`src/rtl/dly_load_sequencer_pkg.sv`:
```
// Shared types and slot-map helpers for the PHY delay-load sequencer.
// Slot addresses follow the byte-lane delay map: ODELAY low, IDELAY at 16+.
package dly_load_sequencer_pkg;

    typedef enum logic [1:0] {
        S_IDLE,
        S_SCAN,
        S_FLUSH,
        S_SET
    } state_t;

    localparam logic [4:0] IDLY_BASE = 5'd16;

    function automatic logic [4:0] odly_dqs(int d);
        return 5'(d);
    endfunction

    function automatic logic [4:0] odly_dm(int d);
        return 5'(d + 1);
    endfunction

    function automatic logic [4:0] idly_dqs(int d);
        return 5'(32'(IDLY_BASE) + d);
    endfunction

    function automatic int slot_count(int d);
        return 2 * d + 3;
    endfunction

    function automatic logic slot_valid(logic [4:0] sel, int d);
        if (sel[4])
            return 32'(sel[3:0]) <= 32'(idly_dqs(d) - IDLY_BASE);
        else
            return 32'(sel[3:0]) <= 32'(odly_dm(d));
    endfunction

endpackage

```
`src/rtl/dly_load_sequencer_if.sv`:
```
// Control-side write/apply port and the shared delay bus toward the lanes.
// The sequencer is the slave; the controller and byte lanes sit on master.
interface dly_load_sequencer_if #(
    parameter int NUM_LANES = 2,
    parameter int DLY_WIDTH = 8,
    parameter int LANE_BITS = 3
);
    logic                   wr_en;
    logic [LANE_BITS+4:0]   wr_addr;
    logic [DLY_WIDTH-1:0]   wr_data;
    logic                   wr_rej;
    logic                   start;
    logic                   apply_all;
    logic                   busy;
    logic                   done;
    logic [DLY_WIDTH-1:0]   dly_data;
    logic [4:0]             dly_addr;
    logic [NUM_LANES-1:0]   ld_delay;
    logic [NUM_LANES-1:0]   set;

    modport master (
        output wr_en, wr_addr, wr_data, start, apply_all,
        input  wr_rej, busy, done, dly_data, dly_addr, ld_delay, set
    );

    modport slave (
        input  wr_en, wr_addr, wr_data, start, apply_all,
        output wr_rej, busy, done, dly_data, dly_addr, ld_delay, set
    );
endinterface

```
`src/rtl/dly_slot_iter.sv`:
```
// Walks every valid lane/slot pair in load order, one per step.
// Wraps to lane 0 slot 0 after the last slot so it is ready for the next sweep.
module dly_slot_iter
    import dly_load_sequencer_pkg::*;
#(
    parameter int NUM_LANES   = 2,
    parameter int DQ_PER_LANE = 8,
    parameter int LANE_BITS   = 3
) (
    input  logic                 clk_div,
    input  logic                 rst,
    input  logic                 step,
    output logic [LANE_BITS-1:0] lane,
    output logic [4:0]           sel,
    output logic                 last
);
    localparam logic [LANE_BITS-1:0] LAST_LANE = LANE_BITS'(NUM_LANES - 1);

    assign last = (lane == LAST_LANE) && (sel == idly_dqs(DQ_PER_LANE));

    always_ff @(posedge clk_div or posedge rst) begin
        if (rst) begin
            lane <= '0;
            sel  <= '0;
        end else if (step) begin
            if (last) begin
                lane <= '0;
                sel  <= '0;
            end else if (sel == odly_dm(DQ_PER_LANE)) begin
                sel <= IDLY_BASE;
            end else if (sel == idly_dqs(DQ_PER_LANE)) begin
                lane <= lane + LANE_BITS'(1);
                sel  <= '0;
            end else begin
                sel <= sel + 5'd1;
            end
        end
    end

endmodule

```
`src/rtl/dly_load_sequencer.sv`:
```
// Shadow IDELAY/ODELAY table with dirty tracking; streams entries to the
// byte lanes on request and finishes each sweep with a common set pulse.
module dly_load_sequencer
    import dly_load_sequencer_pkg::*;
#(
    parameter int NUM_LANES   = 2,
    parameter int DQ_PER_LANE = 8,
    parameter int DLY_WIDTH   = 8,
    parameter int LANE_BITS   = 3
) (
    input  logic                 clk_div,
    input  logic                 rst,
    dly_load_sequencer_if.slave  bus
);
    localparam int ENTRIES = NUM_LANES * 32;
    localparam int IDX_W   = $clog2(ENTRIES);

    state_t               state;
    logic                 all_q;
    logic [DLY_WIDTH-1:0] tbl_q   [ENTRIES];
    logic                 dirty_q [ENTRIES];

    logic [LANE_BITS-1:0] wr_lane;
    logic [4:0]           wr_sel;
    logic                 wr_ok;
    logic [IDX_W-1:0]     wr_idx;

    logic [LANE_BITS-1:0] it_lane;
    logic [4:0]           it_sel;
    logic                 it_last;
    logic [IDX_W-1:0]     vis_idx;

    assign {wr_lane, wr_sel} = bus.wr_addr;
    assign wr_idx  = IDX_W'({wr_lane, wr_sel});
    assign vis_idx = IDX_W'({it_lane, it_sel});

    assign wr_ok = bus.wr_en && (state == S_IDLE)
                && ({1'b0, wr_lane} < (LANE_BITS+1)'(NUM_LANES))
                && slot_valid(wr_sel, DQ_PER_LANE);

    dly_slot_iter #(
        .NUM_LANES   (NUM_LANES),
        .DQ_PER_LANE (DQ_PER_LANE),
        .LANE_BITS   (LANE_BITS)
    ) u_iter (
        .clk_div (clk_div),
        .rst     (rst),
        .step    (state == S_SCAN),
        .lane    (it_lane),
        .sel     (it_sel),
        .last    (it_last)
    );

    always_ff @(posedge clk_div or posedge rst) begin
        if (rst) begin
            state        <= S_IDLE;
            all_q        <= 1'b0;
            bus.busy     <= 1'b0;
            bus.done     <= 1'b0;
            bus.wr_rej   <= 1'b0;
            bus.ld_delay <= '0;
            bus.set      <= '0;
            bus.dly_data <= '0;
            bus.dly_addr <= '0;
            for (int i = 0; i < ENTRIES; i++) begin
                tbl_q[i]   <= '0;
                dirty_q[i] <= 1'b1;
            end
        end else begin
            bus.wr_rej   <= bus.wr_en && !wr_ok;
            bus.ld_delay <= '0;
            bus.set      <= '0;
            bus.done     <= 1'b0;
            if (wr_ok) begin
                tbl_q[wr_idx]   <= bus.wr_data;
                dirty_q[wr_idx] <= 1'b1;
            end
            unique case (state)
                S_IDLE: begin
                    if (bus.start) begin
                        all_q    <= bus.apply_all;
                        bus.busy <= 1'b1;
                        state    <= S_SCAN;
                    end
                end
                S_SCAN: begin
                    // data/addr only move on a real load so lanes see stable values
                    if (dirty_q[vis_idx] || all_q) begin
                        bus.ld_delay <= NUM_LANES'(1) << it_lane;
                        bus.dly_data <= tbl_q[vis_idx];
                        bus.dly_addr <= it_sel;
                    end
                    dirty_q[vis_idx] <= 1'b0;
                    if (it_last)
                        state <= S_FLUSH;
                end
                S_FLUSH: begin
                    bus.set  <= '1;
                    bus.done <= 1'b1;
                    state    <= S_SET;
                end
                S_SET: begin
                    bus.busy <= 1'b0;
                    state    <= S_IDLE;
                end
                default: state <= S_IDLE;
            endcase
        end
    end

endmodule

```
`src/flat_wrapper.sv`:
```
// flat-port wrapper written by rule: the top's interface ports become plain ports
module dly_load_sequencer_flat import dly_load_sequencer_pkg::*;
#(
    parameter int NUM_LANES   = 2,
    parameter int DQ_PER_LANE = 8,
    parameter int DLY_WIDTH   = 8,
    parameter int LANE_BITS   = 3
)
  (clk_div, rst, bus_wr_en, bus_wr_addr, bus_wr_data, bus_start, bus_apply_all, bus_wr_rej, bus_busy, bus_done, bus_dly_data, bus_dly_addr, bus_ld_delay, bus_set);
  dly_load_sequencer_if #(.NUM_LANES(NUM_LANES), .DLY_WIDTH(DLY_WIDTH), .LANE_BITS(LANE_BITS)) bus_i ();
  input  logic clk_div;
  input  logic rst;
  input wire logic [$bits(bus_i.wr_en)-1:0] bus_wr_en;
  input wire logic [$bits(bus_i.wr_addr)-1:0] bus_wr_addr;
  input wire logic [$bits(bus_i.wr_data)-1:0] bus_wr_data;
  input wire logic [$bits(bus_i.start)-1:0] bus_start;
  input wire logic [$bits(bus_i.apply_all)-1:0] bus_apply_all;
  output wire logic [$bits(bus_i.wr_rej)-1:0] bus_wr_rej;
  output wire logic [$bits(bus_i.busy)-1:0] bus_busy;
  output wire logic [$bits(bus_i.done)-1:0] bus_done;
  output wire logic [$bits(bus_i.dly_data)-1:0] bus_dly_data;
  output wire logic [$bits(bus_i.dly_addr)-1:0] bus_dly_addr;
  output wire logic [$bits(bus_i.ld_delay)-1:0] bus_ld_delay;
  output wire logic [$bits(bus_i.set)-1:0] bus_set;
  assign bus_i.wr_en = bus_wr_en;
  assign bus_i.wr_addr = bus_wr_addr;
  assign bus_i.wr_data = bus_wr_data;
  assign bus_i.start = bus_start;
  assign bus_i.apply_all = bus_apply_all;
  assign bus_wr_rej = bus_i.wr_rej;
  assign bus_busy = bus_i.busy;
  assign bus_done = bus_i.done;
  assign bus_dly_data = bus_i.dly_data;
  assign bus_dly_addr = bus_i.dly_addr;
  assign bus_ld_delay = bus_i.ld_delay;
  assign bus_set = bus_i.set;
  dly_load_sequencer #(.NUM_LANES(NUM_LANES), .DQ_PER_LANE(DQ_PER_LANE), .DLY_WIDTH(DLY_WIDTH), .LANE_BITS(LANE_BITS)) u_core (.clk_div(clk_div), .rst(rst), .bus(bus_i));
endmodule
```
`config.mk`:
```
export PLATFORM = ihp-sg13g2
export DESIGN_NAME = dly_load_sequencer_flat
export DESIGN_NICKNAME = d
export VERILOG_FILES = /design/src/rtl/dly_load_sequencer_pkg.sv /design/src/rtl/dly_load_sequencer_if.sv /design/src/rtl/dly_slot_iter.sv /design/src/rtl/dly_load_sequencer.sv /design/src/flat_wrapper.sv
export SDC_FILE = /design/constraint.sdc
export NUM_CORES = 1
export LEC_CHECK = 0
export BUFFER_PORTS_ARGS = -buffer_cell sg13g2_buf_2
export CAP_MARGIN = 20
export CORE_ASPECT_RATIO = 1.25
export CORE_MARGIN = 25
export CORE_UTILIZATION = 39
export CTS_CLUSTER_SIZE = 5
export DETAILED_ROUTE_END_ITERATION = 8
export GPL_ROUTABILITY_DRIVEN = 0
export SLEW_MARGIN = 30
export SYNTH_ARGS = -nofsm -noshare
export SYNTH_HDL_FRONTEND = slang
export SYNTH_HIERARCHICAL = 1
export SYNTH_SLANG_ARGS = --single-unit
```
`constraint.sdc`:
```
create_clock -name clk_div -period 9.5 [get_ports clk_div]
set_clock_uncertainty 0.05 [all_clocks]
set_input_delay 2.375 -clock clk_div [delete_from_list [all_inputs] [get_ports clk_div]]
set_output_delay 2.375 -clock clk_div [all_outputs]
set_load 0.005 [all_outputs]
```
`ihp-sg13g2_excerpts/config.mk`:
```
# Excerpt of ihp-sg13g2/config.mk
# A value set with ?= is a default, which the design's own settings replace.
export DONT_USE_CELLS += \
sg13g2_lgcp_1 \
sg13g2_sighold \
sg13g2_slgcp_1 \
sg13g2_dfrbp_2
export IO_PLACER_V ?= Metal2
export IO_PLACER_H ?= Metal3
export CORE_MARGIN ?= 17.5
export PLACE_DENSITY ?= 0.65
export MIN_ROUTING_LAYER    ?= Metal2
export MAX_ROUTING_LAYER    ?= Metal5
```
`ihp-sg13g2_excerpts/tech.lef`:
```
# Excerpt of ihp-sg13g2/lef/sg13g2_tech.lef
LAYER Metal2
  TYPE ROUTING ;
  DIRECTION VERTICAL ;
  PITCH 0.48 ;
  WIDTH 0.20 ;
END Metal2
LAYER Metal3
  TYPE ROUTING ;
  DIRECTION HORIZONTAL ;
  PITCH 0.42 ;
  WIDTH 0.20 ;
END Metal3
LAYER Metal4
  TYPE ROUTING ;
  DIRECTION VERTICAL ;
  PITCH 0.48 ;
  WIDTH 0.20 ;
END Metal4
LAYER Metal5
  TYPE ROUTING ;
  DIRECTION HORIZONTAL ;
  PITCH 0.42 ;
  WIDTH 0.20 ;
END Metal5
# Excerpt of ihp-sg13g2/lef/sg13g2_stdcell.lef
SITE CoreSite
  CLASS CORE ;
  SIZE 0.48 BY 3.78 ;
END CoreSite
```
`ihp-sg13g2_excerpts/setRC.tcl`:
```
# Excerpt of ihp-sg13g2/setRC.tcl
# kohm/um and pF/um, for estimates until the routed wires are extracted.
set_layer_rc -layer Metal2 -resistance 2.53519E-03 -capacitance 1.69121E-04
set_layer_rc -layer Metal3 -resistance 1.54329E-03 -capacitance 1.82832E-04
set_layer_rc -layer Metal4 -resistance 6.31424E-04 -capacitance 1.66454E-04
set_layer_rc -layer Metal5 -resistance 6.84051E-04 -capacitance 8.57431E-05
set_wire_rc -signal -resistance 2.07259E-03 -capacitance 1.73072E-04
set_wire_rc -clock -resistance 2.48603E-03 -capacitance 1.44812E-04
```
`ihp-sg13g2_excerpts/cells.lib`:
```
/* An excerpt, not the whole library; the values are those that the flow read. Cells: for some kinds
   of gate, the type with the most total area after synthesis. Some cells of the worst setup path
   after layout are included. Some of that path's arcs have their delay table, with only the index
   points near the path's slews and loads. Where several tables fit an arc's edges, the slowest sets
   its delay; tables that set no delay on this path are left out. Further tables are examples, with
   their first few index points only. Other cells, attributes and tables are omitted. */
/* ihp-sg13g2/lib/sg13g2_stdcell_typ_1p20V_25C.lib */
library (sg13g2_stdcell_typ_1p20V_25C) {
  delay_model : table_lookup;
  capacitive_load_unit (1,pf);
  leakage_power_unit : "1pW";
  time_unit : "1ns";
  voltage_unit : "1V";
  nom_temperature : 25;
  nom_voltage : 1.2;
  operating_conditions (sg13g2_stdcell_typ_1p20V_25C) {
    process : 1;
    temperature : 25;
    voltage : 1.2;
  }
  lu_table_template (TIMING_DELAY_7x7ds1) {
    variable_1 : input_net_transition;
    variable_2 : total_output_net_capacitance;
  }
  power_lut_template (passive_POWER_7x1ds1) {
    variable_1 : input_transition_time;
  }
  cell (sg13g2_a22oi_1) {
    area : 10.8486;
    cell_leakage_power : 138.865;
    pin (Y) {
      direction : "output";
      function : "!((A1*A2)+(B1*B2))";
    }
    pin (A1) {
      direction : "input";
      capacitance : 0.00310361;
      rise_capacitance : 0.00308057;
      fall_capacitance : 0.00312665;
    }
    pin (A2) {
      direction : "input";
      capacitance : 0.00309569;
      rise_capacitance : 0.00314706;
      fall_capacitance : 0.00304433;
    }
    pin (B1) {
      direction : "input";
      capacitance : 0.00303787;
      rise_capacitance : 0.00317505;
      fall_capacitance : 0.0029007;
    }
    pin (B2) {
      direction : "input";
      capacitance : 0.00301539;
      rise_capacitance : 0.00307879;
      fall_capacitance : 0.002952;
    }
  }
  cell (sg13g2_and2_1) {
    area : 9.072;
    pin (X) {
      direction : "output";
      function : "(A*B)";
      timing () {
        related_pin : "B";
        timing_sense : positive_unate;
        timing_type : combinational;
        cell_rise (TIMING_DELAY_7x7ds1) {
          index_1 ("0.0186, 0.0966, 0.174, 0.3294");
          index_2 ("0.0234, 0.039, 0.0648");
          values ( \
            "0.139707, 0.183297, 0.254913", \
            "0.171414, 0.21506, 0.286705", \
            "0.19369, 0.237393, 0.309169", \
            "0.226618, 0.270243, 0.341977" \
          );
        }
      }
    }
    pin (A) {
      direction : "input";
      capacitance : 0.00254256;
      rise_capacitance : 0.00254437;
      fall_capacitance : 0.00254074;
    }
    pin (B) {
      direction : "input";
      capacitance : 0.00253612;
      rise_capacitance : 0.0025895;
      fall_capacitance : 0.00248274;
    }
  }
  cell (sg13g2_buf_2) {
    area : 9.072;
    pin (X) {
      direction : "output";
      function : "A";
      timing () {
        related_pin : "A";
        timing_sense : positive_unate;
        timing_type : combinational;
        cell_fall (TIMING_DELAY_7x7ds1) {
          index_1 ("0.0186, 0.0966, 0.174");
          index_2 ("0.001, 0.0468");
          values ( \
            "0.0610477, 0.122568", \
            "0.0973287, 0.160149", \
            "0.121182, 0.185907" \
          );
        }
      }
    }
    pin (A) {
      direction : "input";
      capacitance : 0.00261926;
      rise_capacitance : 0.002663;
      fall_capacitance : 0.00257552;
    }
  }
  cell (sg13g2_buf_4) {
    area : 14.5152;
    cell_leakage_power : 337.354;
    pin (X) {
      direction : "output";
      function : "A";
    }
    pin (A) {
      direction : "input";
      capacitance : 0.00370215;
      rise_capacitance : 0.0038592;
      fall_capacitance : 0.00354511;
    }
  }
  cell (sg13g2_dfrbpq_1) {
    area : 48.9888;
    cell_leakage_power : 510.516;
    pin (Q) {
      direction : "output";
      function : "IQ";
    }
    pin (CLK) {
      direction : "input";
      capacitance : 0.00276968;
      rise_capacitance : 0.00296935;
      fall_capacitance : 0.00253673;
      internal_power () {
        rise_power (passive_POWER_7x1ds1) {
          index_1 ("0.0186, 0.0966");
          values ( \
            "0.0110468, 0.0106605" \
          );
        }
      }
    }
    pin (D) {
      direction : "input";
      capacitance : 0.00141962;
      rise_capacitance : 0.00140953;
      fall_capacitance : 0.00142972;
    }
    pin (RESET_B) {
      direction : "input";
      capacitance : 0.00508666;
      rise_capacitance : 0.00509659;
      fall_capacitance : 0.00507838;
    }
    ff (IQ,IQN) {
      clear : "RESET_B'";
      clocked_on : "CLK";
      next_state : "D";
    }
  }
  cell (sg13g2_mux2_1) {
    area : 18.144;
    cell_leakage_power : 246.339;
    pin (X) {
      direction : "output";
      function : "(!S*A0)+(S*A1)";
      timing () {
        related_pin : "S";
        timing_sense : negative_unate;
        timing_type : combinational;
        when : "(A0 * !A1)";
        cell_fall (TIMING_DELAY_7x7ds1) {
          index_1 ("0.174, 0.3294, 0.6408");
          index_2 ("0.001, 0.0234, 0.039");
          values ( \
            "0.193266, 0.259153, 0.295551", \
            "0.223782, 0.289763, 0.326061", \
            "0.268417, 0.334422, 0.370815" \
          );
        }
      }
    }
    pin (A0) {
      direction : "input";
      capacitance : 0.00278055;
      rise_capacitance : 0.00282301;
      fall_capacitance : 0.00273808;
    }
    pin (A1) {
      direction : "input";
      capacitance : 0.00288461;
      rise_capacitance : 0.0029269;
      fall_capacitance : 0.00284232;
    }
    pin (S) {
      direction : "input";
      capacitance : 0.00505031;
      rise_capacitance : 0.00509659;
      fall_capacitance : 0.00500403;
    }
  }
  cell (sg13g2_nand2_1) {
    area : 7.2576;
    pin (Y) {
      direction : "output";
      function : "!(A*B)";
      timing () {
        related_pin : "A";
        timing_sense : negative_unate;
        timing_type : combinational;
        cell_fall (TIMING_DELAY_7x7ds1) {
          index_1 ("0.0186, 0.0966");
          index_2 ("0.039, 0.0648, 0.108");
          values ( \
            "0.187883, 0.29313, 0.469409", \
            "0.230177, 0.335584, 0.511926" \
          );
        }
      }
    }
    pin (A) {
      direction : "input";
      capacitance : 0.00288593;
      rise_capacitance : 0.00292764;
      fall_capacitance : 0.00284422;
    }
    pin (B) {
      direction : "input";
      capacitance : 0.00297812;
      rise_capacitance : 0.00309603;
      fall_capacitance : 0.0028602;
    }
  }
  cell (sg13g2_nor2_1) {
    area : 7.2576;
    pin (Y) {
      direction : "output";
      function : "!(A+B)";
      timing () {
        related_pin : "A";
        timing_sense : negative_unate;
        timing_type : combinational;
        cell_rise (TIMING_DELAY_7x7ds1) {
          index_1 ("0.0966, 0.174, 0.3294");
          index_2 ("0.039, 0.0648, 0.108, 0.18");
          values ( \
            "0.294121, 0.442904, 0.691418, 1.10509", \
            "0.322426, 0.471306, 0.720053, 1.13415", \
            "0.376611, 0.528871, 0.778382, 1.19248" \
          );
        }
      }
    }
    pin (A) {
      direction : "input";
      capacitance : 0.00304068;
      rise_capacitance : 0.00301218;
      fall_capacitance : 0.00306918;
    }
    pin (B) {
      direction : "input";
      capacitance : 0.00291906;
      rise_capacitance : 0.00299277;
      fall_capacitance : 0.00284534;
    }
  }
  cell (sg13g2_nor2b_2) {
    area : 12.7008;
    pin (Y) {
      direction : "output";
      function : "!(A+!B_N)";
      timing () {
        related_pin : "B_N";
        timing_sense : positive_unate;
        timing_type : combinational;
        cell_rise (TIMING_DELAY_7x7ds1) {
          index_1 ("0.0186, 0.0966, 0.174");
          index_2 ("0.001, 0.0468");
          values ( \
            "0.0785573, 0.213982", \
            "0.116584, 0.252127", \
            "0.14183, 0.278166" \
          );
        }
      }
    }
    pin (A) {
      direction : "input";
      capacitance : 0.00567165;
      rise_capacitance : 0.00582798;
      fall_capacitance : 0.00551533;
    }
    pin (B_N) {
      direction : "input";
      capacitance : 0.00268047;
      rise_capacitance : 0.00272502;
      fall_capacitance : 0.00263592;
    }
  }
  cell (sg13g2_nor4_2) {
    area : 21.7728;
    pin (Y) {
      direction : "output";
      function : "!(A+B+C+D)";
      timing () {
        related_pin : "C";
        timing_sense : negative_unate;
        timing_type : combinational;
        cell_rise (TIMING_DELAY_7x7ds1) {
          index_1 ("0.0186, 0.0966");
          index_2 ("0.001, 0.0468, 0.078");
          values ( \
            "0.0914896, 0.366506, 0.550948", \
            "0.115165, 0.392629, 0.577629" \
          );
        }
      }
    }
    pin (A) {
      direction : "input";
      capacitance : 0.00575888;
      rise_capacitance : 0.00569235;
      fall_capacitance : 0.0058254;
    }
    pin (B) {
      direction : "input";
      capacitance : 0.00571716;
      rise_capacitance : 0.00569981;
      fall_capacitance : 0.0057345;
    }
    pin (C) {
      direction : "input";
      capacitance : 0.00567206;
      rise_capacitance : 0.00570015;
      fall_capacitance : 0.00564397;
    }
    pin (D) {
      direction : "input";
      capacitance : 0.00553397;
      rise_capacitance : 0.00571868;
      fall_capacitance : 0.00534926;
    }
  }
  cell (sg13g2_o21ai_1) {
    area : 9.072;
    cell_leakage_power : 126.64;
    pin (Y) {
      direction : "output";
      function : "!((A1+A2)*B1)";
    }
    pin (A1) {
      direction : "input";
      capacitance : 0.00337155;
      rise_capacitance : 0.00346418;
      fall_capacitance : 0.00327892;
    }
    pin (A2) {
      direction : "input";
      capacitance : 0.0033406;
      rise_capacitance : 0.00352754;
      fall_capacitance : 0.00315366;
    }
    pin (B1) {
      direction : "input";
      capacitance : 0.00320963;
      rise_capacitance : 0.00329962;
      fall_capacitance : 0.00311964;
    }
  }
}
```
Use of the excerpt's cells after synthesis
{"cell_type": "dfrbpq_1", "n": 397, "total_area_um2": 19448.6}
{"cell_type": "mux2_1", "n": 393, "total_area_um2": 7130.6}
{"cell_type": "o21ai_1", "n": 102, "total_area_um2": 925.3}
{"cell_type": "buf_4", "n": 52, "total_area_um2": 754.8}
{"cell_type": "a22oi_1", "n": 53, "total_area_um2": 575.0}
{"cell_type": "nand2_1", "n": 67, "total_area_um2": 486.3}
{"cell_type": "nor2_1", "n": 57, "total_area_um2": 413.7}
{"cell_type": "buf_2", "n": 44, "total_area_um2": 399.2}
{"cell_type": "and2_1", "n": 26, "total_area_um2": 235.9}
{"cell_type": "nor4_2", "n": 3, "total_area_um2": 65.3}
{"cell_type": "nor2b_2", "n": 3, "total_area_um2": 38.1}
{"cell_type": "other types (26)", "n": 331, "total_area_um2": 4369.1}
{"cell_type": "total", "n": 1528, "total_area_um2": 34841.7}

Cell delays on the worst setup path of the routed design
Loads are pin plus wire capacitance. Wire resistance can move a delay away from a plain table lookup.
{"block": "layout_launch", "path_type": "in2reg", "input_arrival_ns": 2.3750}
{"cell_type": "buf_2", "arc": "A to X", "edges": "fall to fall", "wire_delay_in_ns": 0.0001, "in_slew_ns": 0.0002, "fanout": 1, "output_load_pF": 0.0064, "cell_delay_ns": 0.0597, "out_arrival_ns": 2.4347}
{"cell_type": "nor4_2", "arc": "C to Y", "edges": "fall to rise", "wire_delay_in_ns": 0.0001, "in_slew_ns": 0.0224, "fanout": 1, "output_load_pF": 0.0112, "cell_delay_ns": 0.1538, "out_arrival_ns": 2.5886}
{"cell_type": "and2_1", "arc": "B to X", "edges": "rise to rise", "wire_delay_in_ns": 0.0003, "in_slew_ns": 0.1511, "fanout": 5, "output_load_pF": 0.0302, "cell_delay_ns": 0.2057, "out_arrival_ns": 2.7946}
{"cell_type": "nor2b_2", "arc": "B_N to Y", "edges": "rise to rise", "wire_delay_in_ns": 0.0008, "in_slew_ns": 0.1305, "fanout": 4, "output_load_pF": 0.0167, "cell_delay_ns": 0.1742, "out_arrival_ns": 2.9696}
{"cell_type": "nand2_1", "arc": "A to Y", "edges": "rise to fall", "wire_delay_in_ns": 0.0001, "in_slew_ns": 0.0899, "fanout": 8, "output_load_pF": 0.0511, "cell_delay_ns": 0.2749, "out_arrival_ns": 3.2446}
{"cell_type": "nor2_1", "arc": "A to Y", "edges": "fall to rise", "wire_delay_in_ns": 0.0020, "in_slew_ns": 0.3000, "fanout": 8, "output_load_pF": 0.0713, "cell_delay_ns": 0.5545, "out_arrival_ns": 3.8011}
{"cell_type": "mux2_1", "arc": "S to X", "edges": "rise to fall", "wire_delay_in_ns": 0.0012, "in_slew_ns": 0.6115, "fanout": 1, "output_load_pF": 0.0044, "cell_delay_ns": 0.2743, "out_arrival_ns": 4.0765}
{"block": "layout_capture", "arrival_time_ns": 4.0766, "required_time_ns": 9.6435, "path_slack_ns": 5.5669}

==> summary.txt <==
Outcome
  – Run status: complete, but fails checks
  – Violations in the final reports: max-fanout violations

Setup path
  – Signal arrival time at the worst endpoint: 4.08 ns
  – Launching point of the worst reg2reg path: u_core/u_iter/sel[2]$_DFFE_PP0P_
  – FF-to-FF End: u_core/bus.dly_data[3]$_DFFE_PP0P_
  – Largest incremental delay on the critical path: 0.55 ns
  – Worst Setup End Kind: flip-flop
  – Kind of critical path: primary input to flip-flop
  – Slowest CP cell: sg13g2_nor2_1
  – Worst reg-to-reg path cell count: 11
  – Category of the worst setup path launch point: primary input
  – CP cell instances: buf_2 > nor4_2 > and2_1 > nor2b_2 > nand2_1 > nor2_1 > mux2_1
  – Worst path required time: 9.64 ns
  – Worst reg-to-reg setup slack: 6.64 ns
  – Total buffers and inverters traversed by the critical path: 1
  – Maximum fanout encountered on the critical timing path: 8
  – Cell family with the largest share of critical-path delay: simple AND/OR/NAND/NOR gates
  – Worst setup path startpoint: bus_wr_addr[7]

Cells and area
  – Register area: 19400 um2
  – Nets: 1706
  – Multi-input gate area in the final layout: 13000 um2
  – Synth-to-Final Area Change: 11.6%
  – Final cell count without fillers: 1684
  – Most common cell after layout, fill and taps aside: sg13g2_dfrbpq_1
  – Final core utilization: 43.8%
  – Commonest cells after routing, fill and taps aside: 397 x sg13g2_dfrbpq_1, 393 x sg13g2_mux2_1, 197 x sg13g2_buf_1
  – Proportion of layout cells with a drive suffix above 1: 9.20%
  – Antenna diode instance count: 0
  – Filler Cell Count: 4912

Place
  – DP Wirelength: 52.9 mm
  – Pre-CTS worst setup slack: 5.25 ns
  – Count of port buffers added during placement: 40
  – Number of placed instances with taps included: 1586

Drt
  – DRT iter0 DRCs: 869
  – Post-DR wirelength/cell: 43.5 um
  – Detailed-routed wire length on Metal4: 3.23 mm
  – Wire length on Metal3: 32.7 mm
  – Number of routed nets with antenna violations: 0
  – Total via count after detailed routing: 12800
  – Length of the first detailed-routing pass in iterations: 5
  – Wl on Metal2: 37.1 mm
  – Routed WL: 73.2 mm
  – Number of vias per cell after detailed routing: 7.60
  – DR DRC count: 0

Die
  – Core area: 88800 um2
  – Area of the die: 122000 um2
  – TAP cells: 0
  – Core Rows: 88
  – Vertical extent of the die: 384 um
  – Number of ports placed on the die boundary: 41
  – Initial core utilization: 39.2%
  – Die X: 317 um

Global route
  – Number of global-route vias before repair: 13500
  – Antenna violations before repair: 0
  – First-pass GRT wire length: 108 mm
  – Maximum number of pins on one net before global-route repair: 17
  – Global-route usage over all layers: 7.74%
  – Global-route congestion overflow total: 0

Timing
  – Share of the clock period used by the worst path: 41.4%
  – Least-Margin Pin Slew: 0.870 ns
  – Setup total negative slack: 0 ns
  – Final Max Tran Viols: 0
  – Post-route setup slack: 5.57 ns
  – Maximum frequency from static timing analysis: 254 MHz
  – Fin. Hold Viols: 0
  – Unrepaired setup endpoints after global routing: no
  – Clock period minus worst slack: 3.93 ns
  – Remaining max-slew budget at the tightest pin: 65.3%
  – Pins over their fanout limit: 1
  – Count of final setup violators: 0

Clock tree
  – Maximum clock insertion buffer count: 3
  – Number of buffers inserted for hold repair after clock tree synthesis: 0
  – Total clock buffers created by CTS: 97
  – Root Buffer Master: sg13g2_buf_16
  – Deepest level of the CTS H-tree: 4
  – Post-CTS setup buffer count: 0
  – Post-cts repair resize count: 0
  – CTS tree: done
  – Clock net sink count: 397
  – Worst-skew pair later-pin latency: 0.32 ns
  – Clk slew on worst S/H paths: 0.02 ns

Logic synthesis
  – Fraction of synthesized cell area in xor and xnor cells: 0.208%
  – Synth Area per Inst: 22.8 um2
  – Register bit count reported by yosys: 397
  – Unique masters post-synth: 37
  – Compound-cell area share of the yosys netlist: 7.33%
  – Net count of the mapped netlist: 1549
  – Share of synthesized area spent on multiplexers: 23.5%
  – Dominant combinational cell family by area after synthesis: multiplexers
  – Post-synthesis sequential area ratio: 55.8%
  – Instance count of the mapped netlist: 1528
  – Most common flop cell mapped by yosys: sg13g2_dfrbpq_1
  – Synthesized-area fraction occupied by and/or/nand/nor cells: 6.32%
  – Yosys Warn Count: 5
  – Post-Syn Area: 34800 um2

Hold path
  – Worst Hold Path EP: u_core/dirty_q[2]$_DFF_PP1_
  – Launch instance of the worst min-delay path: u_core/dirty_q[2]$_DFF_PP1_
  – Type of the worst min-delay path: flip-flop to flip-flop
  – Hold Path Depth: 2

Flow run
  – Number of maximum-capacitance constraint violations: 0

Pwr
  – Switch share: 20.8%
  – Sequential cell fraction of total power: 44.7%
  – Net load switching power: 0.00108 W
  – Largest vdd supply drop: 0.00215 V
  – Int Power: 0.00409 W
  – Combinational Power Share: 15.0%
  – Clock network fraction of design power: 40.3%
  – Pwr/cell area: 133 nW/um2
  – Leakage power summed over all cells: 3430 nW
## kinds of logic (layout without fill, tap and decap cells)
kind of cell           after synthesis  in the layout
AO/OA/AOI/OAI                      241            241
XOR/XNOR                             5              5
buffers and inverters              212            368
flip-flops                         397            397
multiplexers                       421            421
AND/OR/NAND/NOR                    252            252
## worst register-to-register path, delay by kind of cell, from the launching register on
kind	cells	stage delay, ns
compound gates	3	0.45
buf+inv	5	1.38
flops	1	0.32
mux	2	0.37
simple gates	1	0.18
## metrics by stage
step / power [W] / area, um2 / hold slack (ns)
after global placement: 0.00309 / 34500 / 0.219
after CTS: 0.00517 / 38900 / 0.229
final: 0.00517 / 38900 / 0.228
after floorplan: 0.00300 / 34800 / 0.209
after global routing: 0.00529 / 38900 / 0.237
after detailed placement: 0.00310 / 34500 / 0.222
## cell type report
type / instances / area share (%)
clock buffer: 98 / 11.4
inverter: 33 / 0.509
multi-input combinational: 919 / 33.5
sequential: 397 / 50.0
timing repair buffer: 237 / 4.61
## synthesized netlist by cell type, types with 23 or more instances
master / n / area [um2]
sg13g2_a21oi_1: 28 / 254
sg13g2_mux4_1: 28 / 1070
sg13g2_nand2b_1: 23 / 209
sg13g2_buf_1: 63 / 457
sg13g2_a221oi_1: 34 / 494
sg13g2_a22oi_1: 53 / 575
sg13g2_o21ai_1: 102 / 925
sg13g2_dfrbpq_1: 397 / 19400
sg13g2_buf_2: 44 / 399
sg13g2_inv_1: 29 / 158
sg13g2_and2_1: 26 / 236
sg13g2_buf_4: 52 / 755
sg13g2_a21o_1: 23 / 292
sg13g2_nand2_1: 67 / 486
sg13g2_mux2_1: 393 / 7130
sg13g2_nor2_1: 57 / 414
## power groups by stage
stage / clock network, W / logic [W] / registers, W
after floorplan: 0 / 0.000634 / 0.00236
after global placement: 0 / 0.000764 / 0.00233
after detailed placement: 0 / 0.000771 / 0.00233
after CTS: 0.00209 / 0.000774 / 0.00231
after global routing: 0.00215 / 0.000825 / 0.00231
final: 0.00208 / 0.000775 / 0.00231
## how the worst max path moves through the flow
stage / end / slack (ns) / cells after the start
detailed placement: u_core/tbl_q[465]$_DFFE_PP0P_ / 5.25 / 7
finish: u_core/tbl_q[465]$_DFFE_PP0P_ / 5.57 / 7
floorplan: u_core/all_q$_DFFE_PP0P_ / 0.32 / 1
CTS: u_core/tbl_q[465]$_DFFE_PP0P_ / 5.60 / 7
global route: u_core/tbl_q[471]$_DFFE_PP0P_ / 5.45 / 7
global placement: u_core/tbl_q[496]$_DFFE_PP0P_ / 5.26 / 7
## flip-flops by register name (all words and copies together), names as in the netlist
signal	count
u_core/bus.set	1
u_core/bus.ld_delay	2
u_core/bus.dly_addr	5
u_core/tbl_q	304
u_core/all_q	1
u_core/bus.dly_data	8
u_core/bus.wr_rej	1
u_core/bus.busy	1
u_core/dirty_q	64
u_core/u_iter/lane	3
u_core/u_iter/sel	5
u_core/state	2
## layer usage
metal / vias up / GRT usage [%] / part of all wire, %
Metal1: 6102 / - / -
Metal2: 6286 / 19.0 / 51
Metal3: 399 / 12.3 / 45
Metal4: 11 / 0.277 / 4.4
Metal5: - / 0.0306 / 0.27
Power figures use the tool's default switching activity.
